## src/rtl/ppu_pkg.sv

```systemverilog
// Shared definitions for the instruction fetch path.
//   XLEN_DEFAULT     : default address / instruction width
//   RESET_PC_DEFAULT : default first fetch address after reset
//   INSTR_BYTES      : instruction size in bytes (fetch PC increment)
//   fetch_state_e    : fetch controller states
package ppu_pkg;

  localparam int          XLEN_DEFAULT     = 32;
  localparam logic [31:0] RESET_PC_DEFAULT = 32'h0000_0000;
  localparam int          INSTR_BYTES      = 4;

  typedef enum logic [1:0] {
    ST_IDLE   = 2'd0,
    ST_FETCH  = 2'd1,
    ST_HALTED = 2'd2
  } fetch_state_e;

endpackage

```

## src/rtl/fetch_fifo.sv

```systemverilog
// Parametrised circular buffer with wrapping pointers and an occupancy count.
// Ports:
//   clk, reset     : clock, async active-low reset
//   flush          : synchronous clear (pointers and count to zero)
//   push/push_data : write one entry (ignored when full)
//   pop            : drop the head entry (ignored when empty)
//   head           : current head entry (meaningless while count == 0)
//   count          : number of valid entries, 0..DEPTH
module fetch_fifo #(
  parameter int  WIDTH = 32,
  parameter int  DEPTH = 4,
  localparam int AW    = $clog2(DEPTH),
  localparam int CW    = AW + 1
) (
  input  logic             clk,
  input  logic             reset,
  input  logic             flush,
  input  logic             push,
  input  logic [WIDTH-1:0] push_data,
  input  logic             pop,
  output logic [WIDTH-1:0] head,
  output logic [CW-1:0]    count
);

  logic [WIDTH-1:0] mem [DEPTH];
  logic [AW-1:0]    wr_ptr;
  logic [AW-1:0]    rd_ptr;
  logic             do_push;
  logic             do_pop;

  assign do_push = push && (count != CW'(DEPTH));
  assign do_pop  = pop && (count != '0);
  assign head    = mem[rd_ptr];

  always_ff @(posedge clk or negedge reset) begin
    if (!reset) begin
      wr_ptr <= '0;
      rd_ptr <= '0;
      count  <= '0;
    end else if (flush) begin
      wr_ptr <= '0;
      rd_ptr <= '0;
      count  <= '0;
    end else begin
      if (do_push) wr_ptr <= wr_ptr + AW'(1);
      if (do_pop)  rd_ptr <= rd_ptr + AW'(1);
      count <= count + CW'(do_push) - CW'(do_pop);
    end
  end

  // Storage needs no reset: readers qualify head with count.
  always_ff @(posedge clk) begin
    if (do_push && !flush) mem[wr_ptr] <= push_data;
  end

endmodule

```

## src/rtl/fetch_queue.sv

```systemverilog
// Instruction fetch queue: issues word-aligned fetch requests under a credit
// limit, pairs in-order responses with their PCs and presents them to decode.
//
//   state     | meaning
//   ----------+--------------------------------------------------------
//   ST_IDLE   | first cycle after reset release, no requests
//   ST_FETCH  | requests issue while credit allows
//   ST_HALTED | halt asserted, no new requests
//
// Ports:
//   clk, reset                      : clock, async active-low reset
//   imem_req_valid/ready/addr       : fetch request channel
//   imem_rsp_valid/data             : in-order response channel
//   if_valid/ready/instr/pc/npc     : head of queue toward decode
//   redirect_valid/pc               : flush and restart fetch at redirect_pc
//   halt                            : suppress new requests
//   err                             : sticky, response with nothing outstanding
module fetch_queue
  import ppu_pkg::*;
#(
  parameter int              XLEN     = XLEN_DEFAULT,
  parameter int              DEPTH    = 4,
  parameter logic [XLEN-1:0] RESET_PC = XLEN'(RESET_PC_DEFAULT)
) (
  input  logic            clk,
  input  logic            reset,
  output logic            imem_req_valid,
  input  logic            imem_req_ready,
  output logic [XLEN-1:0] imem_req_addr,
  input  logic            imem_rsp_valid,
  input  logic [XLEN-1:0] imem_rsp_data,
  output logic            if_valid,
  input  logic            if_ready,
  output logic [XLEN-1:0] if_instr,
  output logic [XLEN-1:0] if_pc,
  output logic [XLEN-1:0] if_npc,
  input  logic            redirect_valid,
  input  logic [XLEN-1:0] redirect_pc,
  input  logic            halt,
  output logic            err
);

  localparam int CW = $clog2(DEPTH) + 1;

  fetch_state_e    state;
  logic [XLEN-1:0] fetch_pc;
  logic [CW-1:0]   inflight;
  logic [CW-1:0]   discard;
  logic [CW-1:0]   q_count;
  logic [CW-1:0]   tag_count;
  logic [XLEN-1:0] tag_head;
  logic [XLEN-1:0] q_instr;
  logic [XLEN-1:0] q_pc;
  logic [CW:0]     credit_used;
  logic            req_fire;
  logic            rsp_live;
  logic            rsp_orphan;
  logic            rsp_push;
  logic            tag_missing;
  logic            if_pop;

  // Outstanding requests plus queued entries never exceed DEPTH, so a
  // returning response always has a free queue slot.
  assign credit_used    = {1'b0, inflight} + {1'b0, q_count};
  assign imem_req_valid = (state == ST_FETCH) && !redirect_valid &&
                          (credit_used < (CW+1)'(DEPTH));
  assign imem_req_addr  = fetch_pc;
  assign req_fire       = imem_req_valid && imem_req_ready;

  assign rsp_orphan  = imem_rsp_valid && (inflight == '0);
  assign rsp_live    = imem_rsp_valid && (inflight != '0);
  assign rsp_push    = rsp_live && !redirect_valid && (discard == '0) && (tag_count != '0);
  assign tag_missing = rsp_live && !redirect_valid && (discard == '0) && (tag_count == '0);

  assign if_valid = (q_count != '0);
  assign if_pop   = if_valid && if_ready && !redirect_valid;
  assign if_instr = if_valid ? q_instr : '0;
  assign if_pc    = if_valid ? q_pc : '0;
  assign if_npc   = if_valid ? (q_pc + XLEN'(INSTR_BYTES)) : '0;

  fetch_fifo #(.WIDTH(2*XLEN), .DEPTH(DEPTH)) u_data_q (
    .clk       (clk),
    .reset     (reset),
    .flush     (redirect_valid),
    .push      (rsp_push),
    .push_data ({imem_rsp_data, tag_head}),
    .pop       (if_pop),
    .head      ({q_instr, q_pc}),
    .count     (q_count)
  );

  // Tags of requests whose responses will be kept. Cleared on redirect:
  // responses still owed to the old path are accounted for by discard.
  fetch_fifo #(.WIDTH(XLEN), .DEPTH(DEPTH)) u_tag_q (
    .clk       (clk),
    .reset     (reset),
    .flush     (redirect_valid),
    .push      (req_fire),
    .push_data (fetch_pc),
    .pop       (rsp_push),
    .head      (tag_head),
    .count     (tag_count)
  );

  // FETCH holds off entering HALTED while a request is stalled on ready so
  // that an offered request is never withdrawn.
  always_ff @(posedge clk or negedge reset) begin
    if (!reset) begin
      state <= ST_IDLE;
    end else begin
      case (state)
        ST_IDLE:   state <= ST_FETCH;
        ST_FETCH:  if (halt && !(imem_req_valid && !imem_req_ready)) state <= ST_HALTED;
        ST_HALTED: if (!halt) state <= ST_FETCH;
        default:   state <= ST_IDLE;
      endcase
    end
  end

  always_ff @(posedge clk or negedge reset) begin
    if (!reset) begin
      fetch_pc <= RESET_PC;
      inflight <= '0;
      discard  <= '0;
      err      <= 1'b0;
    end else begin
      err <= err | rsp_orphan | tag_missing;
      if (redirect_valid) begin
        fetch_pc <= redirect_pc;
        inflight <= inflight - CW'(rsp_live);
        discard  <= inflight - CW'(rsp_live);
      end else begin
        if (req_fire) fetch_pc <= fetch_pc + XLEN'(INSTR_BYTES);
        inflight <= inflight + CW'(req_fire) - CW'(rsp_live);
        if (rsp_live && (discard != '0)) discard <= discard - CW'(1);
      end
    end
  end

endmodule

```

## config.mk

```make
export PLATFORM = ihp-sg13g2
export DESIGN_NAME = fetch_queue
export DESIGN_NICKNAME = d
export VERILOG_FILES = /design/src/rtl/ppu_pkg.sv /design/src/rtl/fetch_fifo.sv /design/src/rtl/fetch_queue.sv
export SDC_FILE = /design/constraint.sdc
export NUM_CORES = 1
export LEC_CHECK = 0
export BUFFER_PORTS_ARGS = -buffer_cell sg13g2_buf_4
export CAP_MARGIN = 15
export CORE_MARGIN = 24
export CORE_UTILIZATION = 55
export DETAILED_ROUTE_END_ITERATION = 10
export GPL_TIMING_DRIVEN = 0
export PLACE_DENSITY = 0.77
export SLEW_MARGIN = 20
export SYNTH_ARGS = -nofsm -noshare
export SYNTH_HDL_FRONTEND = slang
export SYNTH_HIERARCHICAL = 1
export SYNTH_SLANG_ARGS = --single-unit
```

## constraint.sdc

```tcl
create_clock -name clk -period 4.8 [get_ports clk]
set_input_delay 0.96 -clock clk [delete_from_list [all_inputs] [get_ports clk]]
set_output_delay 0.96 -clock clk [all_outputs]
set_load 0.02 [all_outputs]
```

After elaboration in Yosys (flattened, before gate mapping)
Memory sizes are Yosys's and may differ from the RTL's. Index checks and enable logic that the tools add are counted.

$lt $le $gt $ge: 1. Muxes and demuxes: 25. Reductions and logical operators: 38. Add/sub/neg operators: 15. Bitwise logic cells: 2. Equality and inequality tests: 6.

Operators by type and width (count): two-way mux 32 bit (5); adder 32 x 3 -> 32 bit (second input constant) (2); logical AND 1 bit (20); two-way mux 2 bit (10); two-way mux 3 bit (5); nonzero test 2 bit (6); nonzero test 3 bit (4); subtractor 3 x 1 -> 3 bit (4); adder 3 x 1 -> 3 bit (3); zero test 3 bit (3); adder 2 x 1 -> 2 bit (second input constant) (4); != test 3 bit (second input constant) (2); one-hot mux 2 bit (3 select lines) (1); adder 3 x 3 -> 4 bit (1); less-than comparator 4 x 3 -> 1 bit (second input constant) (1); two-way mux 1 bit (4); zero test 1 bit (3); subtractor 3 x 1 -> 3 bit (second input constant) (1); equality test 2 x 1 -> 1 bit (second input constant) (1); equality test 2 bit (second input constant) (1); zero test 2 bit (1); != test 2 x 1 -> 1 bit (second input constant) (1); != test 2 bit (second input constant) (1); OR 1 bit (2); AND reduction 2 bit (1).

Register bits after elaboration: 55. RAM bits: 384. Memories kept: 2. Output and inout port bits: 131. Logic and storage cells: 100.

Memory list: u_data_q.mem (words 4, bits a word 64, rd ports 1, clocked after Yosys merged registers in 0, write ports 1, RTL line fetch_fifo.sv:25) `logic [WIDTH-1:0] mem [DEPTH];`; u_tag_q.mem (words 4, bits a word 32, rd ports 1, clocked after Yosys merged registers in 0, write ports 1, RTL line fetch_fifo.sv:25).

Longest topological paths before layout
Gate-level depths: netlist of run 1.

Word-level depth: 9. Gate-level depth with buffers: 14. Depth with buffers taken out: 8.

Modules after synthesis
The synthesis of run 1 kept the hierarchy.

By module, submodules not included: fetch_fifo (u_data_q) (times used 1, area each 21556.9 um^2, cells an instance 678); fetch_fifo (u_tag_q) (times used 1, area each 11436.1 um^2, cells an instance 368); fetch_queue (times used 1, area each 6623.7 um^2, cells an instance 512).

Least setup slack after synthesis of run 1
OpenSTA, ideal clock, no wires.

Path kind: reg-to-output. From: register u_data_q.rd_ptr[0]. To: output port if_npc[28]. Stages on the path, launching flop included: 10. Arrival: 1.785 ns. Buffers on the path: 3. Setup slack: 2.055 ns. Required time: 3.840 ns. Cells stage by stage: dfrbpq_1 > buf_1 > buf_1 > mux4_1 > nand4_1 > nor3_2 > nand3_1 > buf_4 > or3_1 > a21oi_1.

Cells in the longest elaborated chain, start to end: 3.

Ends and longest elaborated chain: start: declaration (RTL line fetch_fifo.sv:27) `logic [AW-1:0] rd_ptr;`; start signal: assignment (RTL line fetch_fifo.sv:46) `if (do_pop) rd_ptr <= rd_ptr + AW'(1);`; memory (4 x 64 bit); named net q_pc[16] (RTL line fetch_queue.sv:53) `logic [XLEN-1:0] q_pc;`; adder 32 x 3 -> 32 bit (RTL line fetch_queue.sv:79) `assign if_npc = if_valid ? (q_pc + XLEN'(INSTR_BYTES)) : '0;`; two-way mux 32 bit (RTL line fetch_queue.sv:79); end: declaration (RTL line fetch_queue.sv:36) `output logic [XLEN-1:0] if_npc,`.

The timed path passes the listed nets, and every way through them passes these cells.

Worst setup path in the final report of run 1
From: register u_data_q.rd_ptr[0]. To: output port if_npc[14].

Same word-level chain as after synthesis.

==> summary.md, run 1 <==
| Metric | Value |
|---|---|
| Post-Route Hold Slack | `0.263 ns` |
| Worst path arrival time | `3.10 ns` |
| Post-Synthesis Cells | `between 1500 and 2000` |
| Non-Filler Cell Area, Final | `just under 0.05 mm2` |
| Initial antenna violation count | `0` |
| Post-cts resize count | `0` |
| Compound-cell area share of the yosys netlist | `0.0237` |
| DR WL Metal3 | `35800 um` |
| Clock sink total | `between 400 and 500` |
| Simple-Gate Fraction of Synth Area | `0.0812` |
| Post-synthesis xor/xnor area fraction | `0.0172` |
| WP data required | `3.84 ns` |
| Grt peak-use layer | `Metal2` |
| Clock Latency Late Sink | `0.35 ns` |
| Clk buf depth | `3` |
| Die width | `between 300 and 400 um` |
| Post-synthesis mux area share | `0.274` |
| Place WS | `1.05 ns` |
| LEAKAGE | `1770 nW` |
| Number of global-route vias before repair | `about 15000` |
| Diode count | `0` |
| Status | `finished clean` |
| Placer Congestion | `0.527` |
| CTS H-tree depth | `3` |
| Avg WL per Cell | `between 30 and 40 um` |
| Post-Layout Cell Count | `around 2300` |
| Metal4 GRT Util | `0.00218` |
| Max-fanout violation count | `0` |
| Root Buffer | `buf_8` |
| CP Capture Type | `output port` |
| CTS tree | `done` |
| Share of cells above drive strength 1 | `0.166` |
| Via Count | `about 14000` |
| First-pass GRT wire length | `about 120000 um` |
| Post-synth cell types | `43` |
| Antenna viol nets, final | `0` |
| Fin nets | `2399` |
| Final Critical Period | `4.06 ns` |
| Row count | `70` |
| RSZ-0062 raised after global routing | `no` |
| Final Hold Fails | `0` |
| Syn_area_per_cell | `~25 um2` |
| Fmax | `246 MHz` |
| Die area | `roughly 0.1 mm2` |
| DR WL Metal4 | `about 2600 um` |
| Area delta synth->final | `23.5%` |
| Final Skew | `0.0137 ns` |
| Post-DP Area | `0.0462 mm2` |
| DP Wirelength | `~63000 um` |
| Main synth FF type | `dfrbpq_1` |
| GRT Total Usage | `0.104` |
| Max Slew Vio Count | `0` |
| Critical path peak fanout | `8` |
| GRT Metal3 Usage | `0.164` |
| Largest family of logic cells by synthesized area | `multiplexers` |
| Initial core utilization | `0.558` |
| Final worst setup slack | `0.739 ns` |
| Die Span Y | `between 300 and 400 um` |
| I/O Pins | `202` |
| DRT iter0 DRCs | `781` |
| Seq/Total Area, Yosys | `0.543` |
| # port buffers | `199` |
| Placed insts | `between 2000 and 2500` |
| Type of origin of the critical path | `flop` |
| Setup TNS | `0 ns` |
| Final WL | `80200 um` |
| Worst min path class | `flop to flop` |
| Synth Warn # | `5` |
| Final core occ | `0.689` |
| Metal2 Wirelength | `41800 um` |
| Metal2 Use GR | `0.259` |
| Inserted Clock Buffers | `64` |
| Slew headroom | `0.762` |
| Routed vias/inst | `roughly 6.2` |
| Period Utilization, post-route | `0.846` |
| Max Cap Viol | `0` |
| WS Path Type | `flop to output port` |
| DRC violations left | `0` |
| Endpoints failing setup | `0` |
| Fillcell total | `2998` |
| Synthesized area | `0.0396 mm2` |
| Largest net degree at the start of global routing | `9` |
| FF+latch count, synth | `439` |
| Total power | `~8.9 mW` |
| P per Cell Area | `about 180 mW/mm2` |
| Overflow after GRT | `0` |
| Num tapcells | `0` |
| First-pass iteration count of the detailed router | `5` |
| # Post-CTS Setup Buffers | `0` |
| Clock slew at reported path FFs | `0.03 ns` |
| Worst Tran Pin Value | `0.597 ns` |
| Cts hold-fix bufs | `0` |
| Core area | `0.0710 mm2` |
| Worst vdd ir | `3100 uV` |
==> worst max-delay path, stage by stage, from the launching register on <==
cell and delay, ns:
dfrbpq_1 0.17, buf_1 0.09, buf_2 0.12, buf_1 0.39
mux4_1 0.45, nand4_1 0.32, nor3_2 0.28, buf_4 0.18
buf_1 0.20, nand2_1 0.11, xor2_1 0.11, nor2_1 0.16
buf_4 0.16
==> state kept, by name, summed over array words and instances (netlist names) <==
register         count
u_tag_q/rd_ptr       2
u_data_q/count       3
u_tag_q/count        3
u_tag_q/mem        128
u_tag_q/wr_ptr       2
err                  1
state                2
u_data_q/rd_ptr      2
inflight             3
imem_req_addr       32
u_data_q/wr_ptr      2
u_data_q/mem       256
discard              3
==> report_power, final <==
group / switching (mW) / internal [mW]
Combinational: 0.396 / 0.351
Clock: 1.03 / 1.82
Sequential: 0.102 / 5.25
Total: 1.53 / 7.42
==> per-layer routing <==
metal | up-vias | part of all wire
Metal4 | 0 | 0.033
Metal2 | 6678 | 0.52
Metal3 | 343 | 0.45
Metal5 | - | 0
Metal1 | 7297 | -
==> Yosys cell counts, types with 2 or more instances <==
| cell type | instances | share of area |
|---|---|---|
| nor4_1 | 16 | 0.0044 |
| buf_4 | 13 | 0.0048 |
| nor3_1 | 17 | 0.0039 |
| and3_1 | 11 | 0.0035 |
| nor2_1 | 53 | 0.0097 |
| a22oi_1 | 18 | 0.0049 |
| xor2_1 | 24 | 0.0088 |
| dfrbpq_1 | 439 | 0.54 |
| or2_1 | 3 | 0.00069 |
| or3_1 | 7 | 0.0022 |
| mux2_2 | 29 | 0.015 |
| and4_1 | 9 | 0.0033 |
| buf_1 | 43 | 0.0079 |
| nor2b_1 | 71 | 0.016 |
| nor3_2 | 2 | 0.00082 |
| buf_16 | 20 | 0.023 |
| buf_8 | 32 | 0.019 |
| mux2_1 | 364 | 0.17 |
| a21oi_1 | 18 | 0.0041 |
| buf_2 | 11 | 0.0025 |
| or3_2 | 3 | 0.0011 |
| or4_1 | 4 | 0.0015 |
| nand2b_1 | 12 | 0.0027 |
| inv_1 | 27 | 0.0037 |
| a21o_1 | 5 | 0.0016 |
| a221oi_1 | 4 | 0.0015 |
| nor4_2 | 5 | 0.0027 |
| nand2_1 | 59 | 0.011 |
| o21ai_1 | 49 | 0.011 |
| nand3_1 | 27 | 0.0062 |
| nand4_1 | 19 | 0.0052 |
| mux4_1 | 96 | 0.092 |
| nand3b_1 | 7 | 0.0022 |
| xnor2_1 | 23 | 0.0084 |
| and2_1 | 9 | 0.0021 |
| tiehi | 2 | 0.00037 |
==> layout make-up <==
type | instances | area [um2] | area share
flip-flops and latches | 439 | 21500 | 0.440
multi-input cells | 970 | 15700 | 0.320
repair buffers | 322 | 3780 | 0.0773
tie cells | 384 | 2790 | 0.0570
clock buffers | 65 | 2750 | 0.0563
plain buffers | 119 | 2260 | 0.0462
inverters | 28 | 154 | 0.00315
clock inverters | 1 | 5.44 | 0.000111
==> cells by family after synthesis <==
family / count (synthesis)
and+or+nand+nor: 339
DFF: 439
xor gates and xnor gates: 47
buffers and inverters: 147
muxes: 489
other: 2
AOI/OAI and AO/OA: 95
==> final timing paths <==
path | from | end | slack [ns] | cells after the start
max | u_data_q/rd_ptr[0]$_DFFE_PN0P_ | if_npc[14] | 0.74 | 12
min | imem_req_addr[3]$_DFFE_PN0P_ | imem_req_addr[3]$_DFFE_PN0P_ | 0.26 | 1
max reg2reg | inflight[1]$_DFF_PN0_ | u_data_q/mem[0][33]$_DFFE_PP_ | 1.97 | 14
min reg2reg | imem_req_addr[3]$_DFFE_PN0P_ | imem_req_addr[3]$_DFFE_PN0P_ | 0.26 | 1
max in group asynchronous | reset | imem_req_addr[17]$_DFFE_PN0P_ | 3.23 | 4
min in group asynchronous | reset | u_data_q/wr_ptr[0]$_DFFE_PN0P_ | 0.99 | 2
==> layout by cell type, fill, tap and decap left out, types with 4 or more instances in the layout <==
cell type / count
and4_1: 9
nor2b_1: 71
and3_1: 11
nand2_1: 59
nor2_1: 53
a221oi_1: 4
xnor2_1: 23
or3_1: 7
mux2_2: 29
nand2b_1: 12
mux2_1: 364
buf_16: 76
a22oi_1: 18
nor4_2: 5
buf_4: 212
nand3b_1: 7
nor3_1: 17
dfrbpq_1: 439
tiehi: 384
or4_1: 4
mux4_1: 96
nor4_1: 16
o21ai_1: 49
buf_8: 41
buf_1: 166
buf_2: 11
xor2_1: 24
inv_1: 28
nand3_1: 27
and2_1: 9
nand4_1: 19
a21oi_1: 18
a21o_1: 5
No activity file was read; power rests on OpenSTA's default activity.
==> run 2: changes to the inputs <==
CORE_UTILIZATION = 54   (was 55)
PLACE_DENSITY = 0.79   (was 0.77)
clock period = 3.6 ns   (was 4.8 ns; I/O delays follow)
==> summary.md, run 2 (synthesis results as in run 1) <==
| Metric | Value |
|---|---|
| Overflow after GRT | `0` |
| Initial core utilization | `0.545` |
| DRC violations left | `0` |
| Final Skew | `slightly below 0.009 ns` |
| Int Power | `9.90 mW` |
| LEAKAGE | `1870 nW` |
| Final Hold Fails | `0` |
| GRT Total Usage | `0.102` |
| Reg with most FFs | `u_data_q/mem` |
| Type of origin of the critical path | `flop` |
| Max reg flops | `256` |
| P_sw | `2.05 mW` |
| Inserted Clock Buffers | `64` |
| Diode count | `0` |
| Placer Congestion | `0.544` |
| Row count | `a little over 70` |
| Slew headroom | `0.742` |
| I/O Pins | `202` |
| Core area | `0.0727 mm2` |
| Final core occ | `0.675` |
| CTS tree | `done` |
| Final WL | `80600 um` |
| Max-fanout violation count | `0` |
| WP data required | `2.88 ns` |
| DRT iter0 DRCs | `850` |
| CTS H-tree depth | `3` |
| Root Buffer | `buf_8` |
| Routed vias/inst | `6.16` |
| Number of global-route vias before repair | `15400` |
| DP Wirelength | `63100 um` |
| # port buffers | `199` |
| Commonest non-fill, non-tap cells in the layout | `dfrbpq_1 (439), tiehi (384), mux2_1 (364), buf_4 (213), buf_1 (171)` |
| Status | `finished clean` |
| Max Slew Vio Count | `0` |
| Largest net degree at the start of global routing | `9` |
| Worst Tran Pin Value | `0.647 ns` |
| Worst vdd ir | `between 9000 and 10000 uV` |
| Clock Latency Late Sink | `0.35 ns` |
| Worst min path class | `flop to flop` |
| Endpoints failing setup | `0` |
| Crit path cell chain | `buf_1, buf_2, buf_2, mux4_1, buf_4, nand4_1, buf_4, nor3_2, buf_2, buf_4, buf_1, nand3_1, xor2_1, nor2_1, buf_4` |
| Max Cap Viol | `0` |
| Most common cell after layout, fill and taps aside | `dfrbpq_1` |
| Antenna viol nets, final | `0` |
| Critical path peak fanout | `8` |
| P per Cell Area | `243 mW/mm2` |
| Clock slew at reported path FFs | `~0.030 ns` |
| RSZ-0062 raised after global routing | `no` |
| Area delta synth->final | `23.8%` |
| Switch share | `0.171` |
| Fin nets | `2413` |
| Die area | `0.102 mm2` |
| Avg WL per Cell | `34.4 um` |
| Gate power share | `0.084` |
| Period Utilization, post-route | `0.931` |
| Via Count | `14400` |
| Die Span Y | `between 300 and 400 um` |
| CP Capture Type | `output port` |
| Die width | `319 um` |
| WS Path Type | `flop to output port` |
| Fmax | `about 300 MHz` |
| Clock sink total | `439` |
| Worst path slowest cell | `mux4_1` |
| Share of cells above drive strength 1 | `0.169` |
| Worst Reg2Reg Path Length in Cells | `14` |
| Initial antenna violation count | `0` |
| Worst hold stages | `1` |
| Cts hold-fix bufs | `0` |
| Most common cell on crit path | `buf_4` |
| Clock Power Share | `0.318` |
| First-pass GRT wire length | `between 100000 and 150000 um` |
| First-pass iteration count of the detailed router | `5` |
| Register share of total power | `0.598` |
| Final Critical Period | `about 3.4 ns` |
| Setup TNS | `0 ns` |
| Worst stage delay on the critical path | `0.24 ns` |
| Worst path arrival time | `2.63 ns` |
| Num tapcells | `0` |
| Clk buf depth | `3` |
[run 2: power by group through the flow]
| stage | registers [mW] | clock network [mW] | logic (mW) |
|---|---|---|---|
| after global placement | 7.22 | 0 | 0.872 |
| after detailed placement | 7.20 | 0 | 0.990 |
| after floorplan | 7.19 | 0 | 0.600 |
| final | 7.14 | 3.80 | 1.00 |
| after CTS | 7.14 | 3.82 | 0.997 |
| after global routing | 7.16 | 3.98 | 1.10 |
[run 2: final timing paths]
| path | start | to | slack (ns) |
|---|---|---|---|
| max | u_data_q/rd_ptr[0]$_DFFE_PN0P_ | if_npc[16] | 0.25 |
| min in group asynchronous | reset | u_data_q/wr_ptr[1]$_DFFE_PN0P_ | 0.80 |
| min | err$_DFF_PN0_ | err$_DFF_PN0_ | 0.29 |
| max in group asynchronous | reset | imem_req_addr[2]$_DFFE_PN0P_ | 2.16 |
| min reg2reg | err$_DFF_PN0_ | err$_DFF_PN0_ | 0.29 |
| max reg2reg | inflight[1]$_DFF_PN0_ | u_data_q/mem[0][39]$_DFFE_PP_ | 0.72 |
[run 2: cell type report]
class / count / area, um2
Fill cell: 3095 / 23600
Sequential cell: 439 / 21500
Multi-Input combinational cell: 970 / 15700
Timing Repair Buffer: 336 / 3900
Tie cell: 384 / 2790
Clock buffer: 65 / 2750
Buffer: 119 / 2260
Inverter: 28 / 154
Clock inverter: 1 / 5.44
[run 2: critical path, delay by kind of cell, from the launching register on]
family | cells | cell delay, ns
buffers and inverters | 9 | 1.29
and+or+nand+nor | 4 | 0.46
muxes | 1 | 0.24
DFF | 1 | 0.17
xor gates and xnor gates | 1 | 0.12
[run 2: through the flow]
step                      std cells  total power [mW]  hold WS (ns)  setup slack, ns  area, um2
after floorplan                1940              7.79         0.276             1.10      42400
after global placement         2139              8.10         0.278            0.549      45300
after detailed placement       2262              8.19         0.281            0.130      46200
after CTS                      2329              12.0         0.288           0.0221      48900
after global routing           2342              12.2         0.308           0.0467      49100
final                          2342              11.9         0.289            0.247      49100
[run 2: repair_timing]
item,4_1_cts,5_1_grt
endpoints found under the setup margin,13,11
resized for setup,3,1
pin swaps,0,5
setup buffers,1,13
[run 2: layer usage]
metal	track usage	vias up	routed length (um)
Metal3	0.163	320	36200
Metal4	0.00365	0	2500
Metal1	-	7318	-
Metal5	0	-	0
Metal2	0.248	6792	41900
==> run 3: changes to the inputs <==
CORE_MARGIN = 22   (was 24)
CORE_UTILIZATION = 50   (was 54)
CTS_BUF_LIST = sg13g2_buf_16   (was default)
PLACE_DENSITY = 0.74   (was 0.79)
==> summary.md, run 3 (synthesis results as in run 1) <==
| Metric | Value |
|---|---|
| Slew headroom | `0.754` |
| LEAKAGE | `2250 nW` |
| Max Slew Vio Count | `0` |
| Metal2 Wirelength | `roughly 42000 um` |
| DRT iter0 DRCs | `663` |
| Crit path cell chain | `buf_1, buf_1, buf_2, mux4_1, nand4_1, nor3_2, nand3_1, buf_4, buf_1, or3_1, a21oi_1, buf_4` |
| Worst path slowest cell | `nor3_2` |
| Root Buffer | `buf_16` |
| RSZ-0062 raised after global routing | `no` |
| Diode count | `0` |
| GRT Total Usage | `0.0987` |
| Most common cell after layout, fill and taps aside | `dfrbpq_1` |
| Cts hold-fix bufs | `0` |
| Max Cap Viol | `0` |
| First-pass iteration count of the detailed router | `4` |
| Final Skew | `approximately 0.0093 ns` |
| Clk buf depth | `3` |
| CP delay by family, top | `buffers and inverters` |
| Max reg flops | `256` |
| Die width | `325 um` |
| Setup TNS | `0 ns` |
| Period Utilization, post-route | `0.937` |
| Buf+Inv Stages, Crit Path | `6` |
| Area delta synth->final | `24.2%` |
| Endpoints failing setup | `0` |
| Routed vias/inst | `6.13` |
| Fmax | `296 MHz` |
| Worst path arrival time | `2.65 ns` |
| Overflow after GRT | `0` |
| DP Wirelength | `roughly 64000 um` |
| WS Path Type | `flop to output port` |
| Final WL | `81100 um` |
| Clock Latency Late Sink | `0.29 ns` |
| Max layer used | `Metal4` |
| Avg WL per Cell | `between 30 and 40 um` |
| Initial core utilization | `0.504` |
| First-pass GRT wire length | `121000 um` |
| Initial antenna violation count | `1` |
| DR WL Metal3 | `between 30000 and 40000 um` |
| Via Count | `~14000` |
| Die Span Y | `325 um` |
| CTS tree | `done` |
| Worst stage delay on the critical path | `approximately 0.30 ns` |
| Antenna viol nets, final | `0` |
| Core area | `0.0787 mm2` |
| Clock sink total | `439` |
| Type of origin of the critical path | `flop` |
| I/O Pins | `between 200 and 250` |
| Inserted Clock Buffers | `64` |
| P per Cell Area | `248 mW/mm2` |
| CTS H-tree depth | `3` |
| Share of cells above drive strength 1 | `0.169` |
| Final Critical Period | `3.37 ns` |
| Total power | `12.2 mW` |
| Placer Congestion | `0.551` |
| Num tapcells | `0` |
| Worst Tran Pin Value | `0.617 ns` |
| Commonest non-fill, non-tap cells in the layout | `dfrbpq_1 (439), tiehi (384), mux2_1 (364), buf_4 (215), buf_1 (161)` |
| Row count | `74` |
| Critical path peak fanout | `8` |
| Max-fanout violation count | `0` |
| Reg with most FFs | `u_data_q/mem` |
| Fin nets | `approximately 2400` |
| DRC violations left | `0` |
| # port buffers | `between 150 and 200` |
| Final Hold Fails | `0` |
| WP data required | `2.88 ns` |
| CP Capture Type | `output port` |
| Die area | `~0.11 mm2` |
| Most common cell on crit path | `buf_1` |
| Number of global-route vias before repair | `between 15000 and 20000` |
| Largest net degree at the start of global routing | `9` |
| Status | `finished clean` |
| Clock slew at reported path FFs | `0.03 ns` |
| Worst min path class | `flop to flop` |
| Worst vdd ir | `4970 uV` |
| DR WL Metal4 | `2340 um` |
run 3: cell types whose count changed in the layout (fill, tap and decap cells not counted):
cell	change
buf_4	+2
buf_16	+9
buf_8	-9
buf_2	-2
buf_1	-10
run 3: per-stage QoR:
stage	hold WS, ns	setup slack [ns]	utilization	cells	instance area, um2
after CTS	0.300	0.0331	0.625	2330	49100
after global placement	0.277	0.524	0.575	2139	45300
after global routing	0.313	0.0109	0.625	2332	49200
after floorplan	0.276	1.10	-	1940	42400
after detailed placement	0.290	0.109	0.587	2263	46200
final	0.299	0.225	0.625	2332	49200
run 3: per-layer routing:
| metal | track usage | up-vias |
|---|---|---|
| Metal1 | - | 7315 |
| Metal3 | 0.159 | 308 |
| Metal5 | 0 | - |
| Metal2 | 0.241 | 6671 |
| Metal4 | 0.00322 | 0 |
run 3: layout make-up:
type                    count  area, um2
inverters                  28        154
fillers                  3525      29500
tie cells                 384       2790
flip-flops and latches    439      21500
multi-input cells         970      15700
repair buffers            326       3840
plain buffers             119       2260
clock inverters             1       5.44
clock buffers              65       2950
run 3: report_power, final:
group | switching [mW] | internal (mW) | total (mW)
Sequential | 0.147 | 7.00 | 7.15
Combinational | 0.531 | 0.468 | 0.999
Clock | 1.41 | 2.62 | 4.03
Total | 2.08 | 10.1 | 12.2
run 3: final timing paths:
| kind | from | to | slack (ns) | cells past startpoint |
|---|---|---|---|---|
| worst max-delay path | u_data_q/rd_ptr[0]$_DFFE_PN0P_ | if_npc[30] | 0.23 | 12 |
| max in group asynchronous | reset | inflight[0]$_DFF_PN0_ | 2.11 | 4 |
| min in group asynchronous | reset | u_data_q/count[2]$_DFF_PN0_ | 0.87 | 2 |
| worst min-delay path | err$_DFF_PN0_ | err$_DFF_PN0_ | 0.30 | 1 |
| worst min register to register | err$_DFF_PN0_ | err$_DFF_PN0_ | 0.30 | 1 |
| worst max register to register | inflight[1]$_DFF_PN0_ | u_data_q/mem[0][35]$_DFFE_PP_ | 0.78 | 14 |
run 3: what timing repair did:
action | 4_1_cts | 5_1_grt
gates resized for setup | 3 | 5
setup buffers | 1 | 2
pin swaps | 0 | 5
setup endpoints to repair | 12 | 11
endpoints found under the hold margin | 0 | 0
